===== config.mk =====
export PLATFORM = ihp-sg13g2
export DESIGN_NAME = score_display
export DESIGN_NICKNAME = d
export VERILOG_FILES = /design/src/rtl/score_pkg.sv /design/src/rtl/bin2bcd_seq.sv /design/src/rtl/score_display.sv
export SDC_FILE = /design/constraint.sdc
export NUM_CORES = 1
export LEC_CHECK = 0
export BUFFER_PORTS_ARGS = -buffer_cell sg13g2_buf_2
export CORE_ASPECT_RATIO = 2
export CORE_MARGIN = 20
export CORE_UTILIZATION = 60
export CTS_BUF_LIST = sg13g2_buf_2
export CTS_CLUSTER_DIAMETER = 100
export DETAILED_ROUTE_END_ITERATION = 8
export HOLD_SLACK_MARGIN = 0.06
export PLACE_DENSITY = 0.86
export SLEW_MARGIN = 20
export SYNTH_ARGS = -nofsm -noshare
export SYNTH_HDL_FRONTEND = slang
export SYNTH_SLANG_ARGS = --single-unit

===== constraint.sdc =====
create_clock -name clk -period 2.7 [get_ports clk]
set_input_delay 0.405 -clock clk [delete_from_list [all_inputs] [get_ports clk]]
set_output_delay 0.405 -clock clk [all_outputs]
set_load 0.03 [all_outputs]

===== src/rtl/score_pkg.sv =====
// score_pkg: shared types and constants for the score display slice.
//   conv_state_t  : converter FSM states (IDLE, SHIFT, DONE)
//   NUM_DIGITS    : number of BCD digits shown (5)
//   SEG_*         : active-high 7-segment patterns, bit 0 = a .. bit 6 = g
//   digit_to_seg  : BCD digit -> segment pattern (non-decimal codes blank)
package score_pkg;

  typedef enum logic [1:0] {
    IDLE,
    SHIFT,
    DONE
  } conv_state_t;

  localparam int unsigned NUM_DIGITS = 5;
  localparam int unsigned SRC_W      = 16;
  localparam int unsigned BCD_W      = 4 * NUM_DIGITS;

  localparam logic [6:0] SEG_0     = 7'h3F;
  localparam logic [6:0] SEG_1     = 7'h06;
  localparam logic [6:0] SEG_2     = 7'h5B;
  localparam logic [6:0] SEG_3     = 7'h4F;
  localparam logic [6:0] SEG_4     = 7'h66;
  localparam logic [6:0] SEG_5     = 7'h6D;
  localparam logic [6:0] SEG_6     = 7'h7D;
  localparam logic [6:0] SEG_7     = 7'h07;
  localparam logic [6:0] SEG_8     = 7'h7F;
  localparam logic [6:0] SEG_9     = 7'h6F;
  localparam logic [6:0] SEG_BLANK = 7'h00;

  function automatic logic [6:0] digit_to_seg(input logic [3:0] d);
    logic [6:0] s;
    case (d)
      4'd0:    s = SEG_0;
      4'd1:    s = SEG_1;
      4'd2:    s = SEG_2;
      4'd3:    s = SEG_3;
      4'd4:    s = SEG_4;
      4'd5:    s = SEG_5;
      4'd6:    s = SEG_6;
      4'd7:    s = SEG_7;
      4'd8:    s = SEG_8;
      4'd9:    s = SEG_9;
      default: s = SEG_BLANK;
    endcase
    return s;
  endfunction

endpackage


===== src/rtl/bin2bcd_seq.sv =====
// bin2bcd_seq: sequential 16-bit binary to 5-digit BCD converter (double dabble).
//   clk   in   system clock, rising edge
//   rst   in   asynchronous active-high reset
//   start in   accepted only in IDLE; captures bin
//   bin   in   16-bit binary value
//   bcd   out  last completed result, held between conversions
//   busy  out  high during the 16 shift cycles and the DONE cycle
// Start accepted at edge N: iterations on edges N+1..N+16, bcd loads at N+17.
module bin2bcd_seq
  import score_pkg::*;
(
  input  logic             clk,
  input  logic             rst,
  input  logic             start,
  input  logic [SRC_W-1:0] bin,
  output logic [BCD_W-1:0] bcd,
  output logic             busy
);

  conv_state_t                state, state_next;
  logic [BCD_W+SRC_W-1:0]     shreg;
  logic [BCD_W+SRC_W-1:0]     shreg_adj;
  logic [3:0]                 iter;

  always_comb begin
    state_next = state;
    case (state)
      IDLE:    if (start) state_next = SHIFT;
      SHIFT:   if (iter == 4'd15) state_next = DONE;
      DONE:    state_next = IDLE;
      default: state_next = IDLE;
    endcase
  end

  // Add-3 correction on every BCD nibble before the shift.
  always_comb begin
    shreg_adj = shreg;
    for (int unsigned i = 0; i < NUM_DIGITS; i++) begin
      if (shreg[SRC_W + 4*i +: 4] >= 4'd5)
        shreg_adj[SRC_W + 4*i +: 4] = shreg[SRC_W + 4*i +: 4] + 4'd3;
    end
  end

  always_ff @(posedge clk or posedge rst) begin
    if (rst) begin
      state <= IDLE;
      shreg <= '0;
      iter  <= '0;
      bcd   <= '0;
      busy  <= 1'b0;
    end else begin
      state <= state_next;
      // Registered so busy rises one edge after the capture edge and
      // falls on the edge that publishes the result.
      busy  <= (state == SHIFT);
      case (state)
        IDLE: begin
          if (start) begin
            shreg <= {{BCD_W{1'b0}}, bin};
            iter  <= '0;
          end
        end
        SHIFT: begin
          shreg <= {shreg_adj[BCD_W+SRC_W-2:0], 1'b0};
          iter  <= iter + 4'd1;
        end
        DONE:    bcd <= shreg[BCD_W+SRC_W-1:SRC_W];
        default: ;
      endcase
    end
  end

endmodule


===== src/rtl/score_display.sv =====
// score_display: converts the game score to BCD once per frame and drives a
// multiplexed 5-digit 7-segment display with leading-zero blanking.
//   clk       in   system clock, rising edge
//   rst       in   asynchronous active-high reset
//   score     in   16-bit binary score
//   game_tick in   frame pulse; starts a conversion when the converter is idle
//   game_over in   end-of-game pulse (high-score update)
//   show_hi   in   1 = convert the high score instead of score
//   bcd       out  last converted value, digit 0 in [3:0]
//   busy      out  conversion in progress
//   seg       out  active-high segments a..g on [0]..[6]
//   dig_en    out  one-hot digit enable, bit 0 = least significant digit
// Parameter SCAN_DIV: clock cycles each digit stays enabled (>= 2).
// Macro SCORE_HISCORE_EN: adds the high-score register; without it show_hi
// and game_over are ignored and score is always converted.
module score_display
  import score_pkg::*;
#(
  parameter int unsigned SCAN_DIV = 1000
) (
  input  logic                  clk,
  input  logic                  rst,
  input  logic [SRC_W-1:0]      score,
  input  logic                  game_tick,
  input  logic                  game_over,
  input  logic                  show_hi,
  output logic [BCD_W-1:0]      bcd,
  output logic                  busy,
  output logic [6:0]            seg,
  output logic [NUM_DIGITS-1:0] dig_en
);

  localparam int unsigned CNT_W = (SCAN_DIV > 1) ? $clog2(SCAN_DIV) : 1;

  logic [SRC_W-1:0] src;

`ifdef SCORE_HISCORE_EN
  logic [SRC_W-1:0] hi_score;

  always_ff @(posedge clk or posedge rst) begin
    if (rst)
      hi_score <= '0;
    else if (game_over && (score > hi_score))
      hi_score <= score;
  end

  // The converter captures on the same edge hi_score updates, so a
  // simultaneous game_over/game_tick converts the old high score.
  assign src = show_hi ? hi_score : score;
`else
  logic unused_cfg;
  assign unused_cfg = show_hi ^ game_over;
  assign src        = score;
`endif

  bin2bcd_seq u_conv (
    .clk   (clk),
    .rst   (rst),
    .start (game_tick),
    .bin   (src),
    .bcd   (bcd),
    .busy  (busy)
  );

  logic [CNT_W-1:0] scan_cnt;
  logic [2:0]       dig_idx;

  always_ff @(posedge clk or posedge rst) begin
    if (rst) begin
      scan_cnt <= '0;
      dig_idx  <= '0;
    end else if (scan_cnt == CNT_W'(SCAN_DIV - 1)) begin
      scan_cnt <= '0;
      dig_idx  <= (dig_idx == 3'(NUM_DIGITS - 1)) ? 3'd0 : dig_idx + 3'd1;
    end else begin
      scan_cnt <= scan_cnt + 1'b1;
    end
  end

  logic [2:0] msd_idx;
  logic [3:0] cur_digit;

  always_comb begin
    msd_idx   = '0;
    cur_digit = '0;
    for (int unsigned i = 1; i < NUM_DIGITS; i++) begin
      if (bcd[4*i +: 4] != 4'd0) msd_idx = 3'(i);
    end
    for (int unsigned i = 0; i < NUM_DIGITS; i++) begin
      if (dig_idx == 3'(i)) cur_digit = bcd[4*i +: 4];
    end
  end

  always_comb begin
    dig_en = '0;
    for (int unsigned i = 0; i < NUM_DIGITS; i++) begin
      if (dig_idx == 3'(i)) dig_en[i] = 1'b1;
    end
    seg = (dig_idx > msd_idx) ? SEG_BLANK : digit_to_seg(cur_digit);
  end

endmodule


==> results of run 1 <==
==> report_power, final <==
part | internal [mW] | total [mW] | switching, mW
sequential | 1.97 | 2.17 | 0.204
combinational | 0.414 | 1.01 | 0.592
clock | 0.127 | 0.358 | 0.231
total | 2.51 | 3.53 | 1.03
==> how the worst max path moves through the flow <==
stage            endpoint  slack [ns]
6_report           seg[3]        0.50
5_1_grt            seg[3]        0.33
4_1_cts            seg[3]        0.48
3_5_place_dp       seg[3]        0.87
3_3_place_gp       seg[3]        0.89
2_1_floorplan  dig_idx[0]        0.77
==> flip-flops by register name, indices dropped and copies added, names as in the netlist <==
register,cells
dig_idx,3
scan_cnt,10
u_conv.bcd,20
u_conv.busy,1
u_conv.iter,4
u_conv.shreg,36
u_conv.state,2
==> layout make-up <==
class	instances	area share (%)
repair buffers	85	9.05
clock buffers	17	1.97
clock inverters	4	0.278
multi-input cells	309	40.2
inverters	15	1.04
flip-flops and latches	76	47.5
==> metal layers <==
layer,global-route usage (%),routed length [um],up-vias
Metal1,-,-,1704
Metal2,21.8,7070,1473
Metal3,10.3,4750,137
Metal4,0.384,892,0
Metal5,0,0,-
==> synthesized netlist by cell type <==
cell type,number,area (um2)
xnor2_1,5,72.6
mux2_1,30,544
nor2_1,28,203
a21o_1,3,38.1
dfrbpq_1,76,3720
buf_4,3,43.5
nand2b_1,3,27.2
buf_16,1,45.4
a21oi_1,29,263
nand4_1,6,65.3
buf_1,24,174
nand2_2,1,10.9
a22oi_1,16,174
or4_1,2,29.0
and3_1,2,25.4
o21ai_1,60,544
nor3_1,9,81.6
buf_2,6,54.4
a221oi_1,4,58.1
nand3b_1,1,12.7
nand2_1,49,356
and2_1,25,227
xor2_1,7,102
nor2b_1,4,36.3
or2_1,4,36.3
nor2_2,1,10.9
nand3_1,11,99.8
nor4_1,3,32.7
and4_1,2,29.0
nor2b_2,2,25.4
inv_1,15,81.6
nor4_2,2,43.5
buf_8,5,118
==> kinds of logic after synthesis <==
logic type	share of synthesized area [%]
muxes	7.37
xor gates and xnor gates	2.36
buffers and inverters	7.00
and+or+nand+nor	18.3
DFF	50.4
AOI/OAI and AO/OA	14.6
==> critical path, cell delays in order, from the launching register on <==
cell	delay (ns)
dfrbpq_1	0.23
buf_1	0.20
mux2_1	0.23
a22oi_1	0.22
and2_1	0.20
a221oi_1	0.11
nor4_2	0.15
buf_2	0.14
==> reports/results.txt, run 1 <==
status - finished, violations left
failing checks - max-fanout violations
average cell area after synthesis - 16.8 um2
HPWL after detailed placement - 9890 um
Static Leak - 293 nW
# DRC - 0
first-pass GRT wire length - 20,200 um
WP data required - 2.30 ns
RSZ-0062 raised after global routing - false
final-report hold violation count - 0
Clock Sinks - 76
Tightest Pin Transition - 0.338 ns
CP startpoint - dig_idx[1]
max_slew headroom - 86.5%
Reg2Reg Launch Point - u_conv.state[0]
DIE WIDTH - 118 um
Pwr Density - 451 nW/um2
FF/Latch Area - 3720 um2
post-DR vias/cell - 6.55
Clock Pin Slew Worst Setup and Hold Paths - 0.06 ns
Synthesis Warnings - 1
fill cell count - 587
hold_sp - score[2]
Cell Rows - 40
leading cell type in the layout, fill and taps excluded - dfrbpq_1
max-fanout violation count - 1
TritonCTS clock tree - done
number of DRC markers in iteration 0 - 170
total gr overflow - 0
# setup viols final - 0
number of max-cap violations - 0
Routed Antenna Nets - 0
Ports - 54
pre-CTS setup slack - 0.865 ns
Clock Root Buffer - buf_2
utilization of the core after routing - 66.3%
die height - 197 um
R2R Path End - u_conv.shreg[4]
type of origin of the critical path - flop
Power Total - 3.53 mW
gr usage total - 7.75%
Hold Path Class - primary input to flop
Slew Viols, Final - 0
Max VDD drop - 6.15 mV
# Post-CTS Setup Buffers - 0
Finished Layout Cells - 506
R2R cell count - 6
Max Buffers Root-to-Sink - 2
vias in the first global route - 3,161
WS Path Type - flop to primary output
placer congestion estimate - 0.522
Min-Delay Endpoint - u_conv.shreg[2]
Final WS setup - 0.497 ns
minimum clock period - 2.20 ns
Placed Area - 7660 um2
cts bufs inserted - 17
initial antenna violation count - 0
fin nets - 525
setup TNS - 0 ns
ANT cells - 0
CP Capture Type - primary output
Mapped Area - 7390 um2
Routed WL - 12,700 um
Initial Util - 62.5%
CP Max Fanout - 7
share of cells above drive strength 1 - 14.6%
Die Area - 23,300 um2
Clk Latency, worst-skew pair - 0.33 ns
final critical-path share of the clock period - 81.6%
area of the core - 11,800 um2
Design Area, Final - 7840 um2
Post-Syn Instances - 439
Reg2Reg Setup Slack - 1.32 ns
commonest cells after routing, fill and taps aside - 76 x dfrbpq_1, 68 x buf_2, 60 x o21ai_1
Tapcells - 0
Yosys reg bits - 76
Mapped Nets - 460
Max Clk Rate - 454 MHz
port bufs - 51
Hold-fix buffers, CTS - 0
CTS H-Tree Depth - 4
routed len/inst - 25.1 um
Resize count post-CTS - 0
Multi-input gate area - 3150 um2
sequential area share after synthesis - 50.4%
Worst Skew - 0.00874 ns
via count - 3,314
placed cells - 485
critical path arrival - 1.80 ns
worst hold slack - 0.285 ns
Cell variety after synth - 33
largest net degree at the start of global routing - 17
drt pass-1 iters - 4
hold path depth - 3
synth-to-layout area growth - 6.09%
Power figures use the tool's default switching activity.
==> inputs of run 2 (changes only) <==
--- a/config.mk
+++ b/config.mk
@@ -5,10 +5,11 @@
 export SDC_FILE = /design/constraint.sdc
 export NUM_CORES = 1
 export LEC_CHECK = 0
+export ABC_AREA = 1
 export BUFFER_PORTS_ARGS = -buffer_cell sg13g2_buf_2
 export CORE_ASPECT_RATIO = 2
 export CORE_MARGIN = 20
-export CORE_UTILIZATION = 60
+export CORE_UTILIZATION = 59
 export CTS_BUF_LIST = sg13g2_buf_2
 export CTS_CLUSTER_DIAMETER = 100
 export DETAILED_ROUTE_END_ITERATION = 8
==> constraint.sdc (replaced) <==
create_clock -name clk -period 2.2 [get_ports clk]
set_input_delay 0.33 -clock clk [delete_from_list [all_inputs] [get_ports clk]]
set_output_delay 0.33 -clock clk [all_outputs]
set_load 0.03 [all_outputs]
==> run 2 against run 1 <==
The flow still finishes with violations (max-fanout violations); combinational power is 73% higher; global-route usage is 0.052 points higher; first-iteration DRC count is 1.2% lower; synthesized cell count is 4.8% higher; power is 41% higher; clock skew is 0.0017 ns lower; hold slack worse by 0.092 ns; clock-buffer cell count stayed put; utilization is 2.1 points higher; highest routed layer unchanged; via count is 1.7% higher; sequential power is 29% higher; critical path type unchanged; register-to-register slack worse by 0.39 ns.
==> reports/results.txt, run 2 <==
# setup viols final - 0
post-DR vias/cell - 6.12
average cell area after synthesis - 14.9 um2
post-synth top area cell - dfrbpq_1
CTS H-Tree Depth - 4
vias in the first global route - 3,098
area of the core - 11,200 um2
max reg flops - 36
utilization of the core after routing - 68.4%
Max VDD drop - 9.90 mV
Top reg by flops - u_conv.shreg
total gr overflow - 0
final critical-path share of the clock period - 90.1%
Max Clk Rate - 504 MHz
Mapped Nets - 481
TritonCTS clock tree - done
Initial Util - 61.5%
# Post-CTS Setup Buffers - 0
critical path arrival - 1.65 ns
Die Area - 22,400 um2
end of the critical path - seg[0]
share of cells above drive strength 1 - 15.2%
synth-to-layout area growth - 11.3%
Ports - 54
CP startpoint - dig_idx[0]
Synthesis Warnings - 1
status - finished, violations left
Slew Viols, Final - 0
Cell Rows - 39
number of max-cap violations - 0
CP Capture Type - primary output
DIE WIDTH - 116 um
number of DRC markers in iteration 0 - 168
Finished Layout Cells - 551
placer congestion estimate - 0.546
WP data required - 1.87 ns
hold_sp - score[0]
routed len/inst - 21.8 um
Tightest Pin Transition - 0.380 ns
grt Metal4 use - 0.174%
top cell type's share of synthesized area - 54.2%
GRT Metal3 Usage - 9.74%
Post-Syn Instances - 460
Routed Antenna Nets - 0
setup TNS - 0 ns
Yosys reg bits - 76
Reg2Reg Setup Slack - 0.93 ns
max_slew headroom - 84.9%
Metal2 global-route usage - 23.3%
fin nets - 570
port bufs - 51
Pwr Density - 652 nW/um2
top cells by count, synth - 84 x o21ai_1, 78 x nand2_1, 76 x dfrbpq_1
Clock Sinks - 76
Resize count post-CTS - 0
CP Max Fanout - 7
HPWL after detailed placement - 9770 um
hold path depth - 3
placed cells - 530
Max Buffers Root-to-Sink - 2
failing checks - max-fanout violations
cts bufs inserted - 17
drt pass-1 iters - 5
Clock Pin Slew Worst Setup and Hold Paths - 0.06 ns
Cell variety after synth - 26
top flop regs - u_conv.shreg (36), u_conv.bcd (20), scan_cnt (10)
Reg2Reg Launch Point - u_conv.state[0]
R2R cell count - 6
final-report hold violation count - 0
top-count cell post-synth - o21ai_1
first-pass GRT wire length - 19,500 um
via count - 3,371
commonest cells after routing, fill and taps aside - 84 x o21ai_1, 78 x nand2_1, 76 x dfrbpq_1
max-fanout violation count - 1
ANT cells - 0
global route hottest layer - Metal2
top cells by area, synth - dfrbpq_1 54%, o21ai_1 11%, nand2_1 8.2%
largest net degree at the start of global routing - 17
WS Path Type - flop to primary output
R2R Path End - u_conv.shreg[19]
Hold-fix buffers, CTS - 0
initial antenna violation count - 0
Clk Latency, worst-skew pair - 0.32 ns
Static Leak - 257 nW
die height - 193 um
sequential area share after synthesis - 54.2%
leading cell type in the layout, fill and taps excluded - o21ai_1
Worst Skew - 0.00704 ns
Clock Root Buffer - buf_2
gr usage total - 7.80%
RSZ-0062 raised after global routing - false
Mapped Area - 6870 um2
Synth Flop Type - dfrbpq_1
# DRC - 0
Hold Path Class - primary input to flop
type of origin of the critical path - flop
Routed WL - 12,000 um
minimum clock period - 1.98 ns
Tapcells - 0
run 2: changes by cell type after synthesis, moves of 12 or more:
| cell | delta |
|---|---|
| and2_1 | -23 |
| inv_1 | +45 |
| mux2_1 | -30 |
| nand2_1 | +29 |
| nand3_1 | +12 |
| o21ai_1 | +24 |
run 2: per-layer routing:
layer	part of all wire [%]	vias to the layer above	routed length [um]
Metal1	-	1747	-
Metal4	5.4	0	647
Metal5	0	-	0
Metal3	37	117	4470
Metal2	57	1507	6920
run 2: worst min path at each step:
stage,end,slack (ns)
2_1_floorplan,scan_cnt[0],0.26
3_3_place_gp,scan_cnt[0],0.27
3_5_place_dp,scan_cnt[0],0.28
4_1_cts,u_conv.shreg[0],0.17
5_1_grt,u_conv.shreg[0],0.16
6_report,u_conv.shreg[0],0.19
run 2: layout make-up:
class	count	area, um2
sequential	76	3720
multi-input combinational	305	2680
clock buffer	17	154
timing repair buffer	85	709
inverter	64	356
fill	565	3530
clock inverter	4	21.8
run 2: cells by family after synthesis:
group / Yosys count / share of synthesized area (%)
AND/OR/NAND/NOR: 173 / 20.8
flip-flops: 76 / 54.2
AO/OA/AOI/OAI: 130 / 17.9
XOR/XNOR: 2 / 0.422
buffers and inverters: 79 / 6.78
run 2: where the power goes:
part | internal (mW) | switching (mW) | total, mW
sequential | 2.60 | 0.212 | 2.81
combinational | 0.605 | 1.14 | 1.75
clock | 0.155 | 0.275 | 0.430
run 2: worst max-delay path, stage by stage (launching register included):
cell,delay (ns)
dfrbpq_1,0.29
nand2_1,0.14
nor2_1,0.16
nand2_1,0.18
nand3_1,0.10
nor2_2,0.06
nand2_1,0.05
nand2_2,0.07
nand2_1,0.05
nand2_1,0.05
nor2_1,0.07
buf_2,0.13
run 2: metrics by stage:
stage,total power [mW],setup slack [ns],hold slack [ns],instance area (um2)
3_5_place_dp,4.59,0.582,0.278,7470
6_report,4.99,0.217,0.193,7650
5_1_grt,5.29,0.0562,0.158,7650
3_3_place_gp,4.51,0.615,0.269,7470
4_1_cts,5.01,0.213,0.172,7650
2_1_floorplan,4.03,0.341,0.259,6870
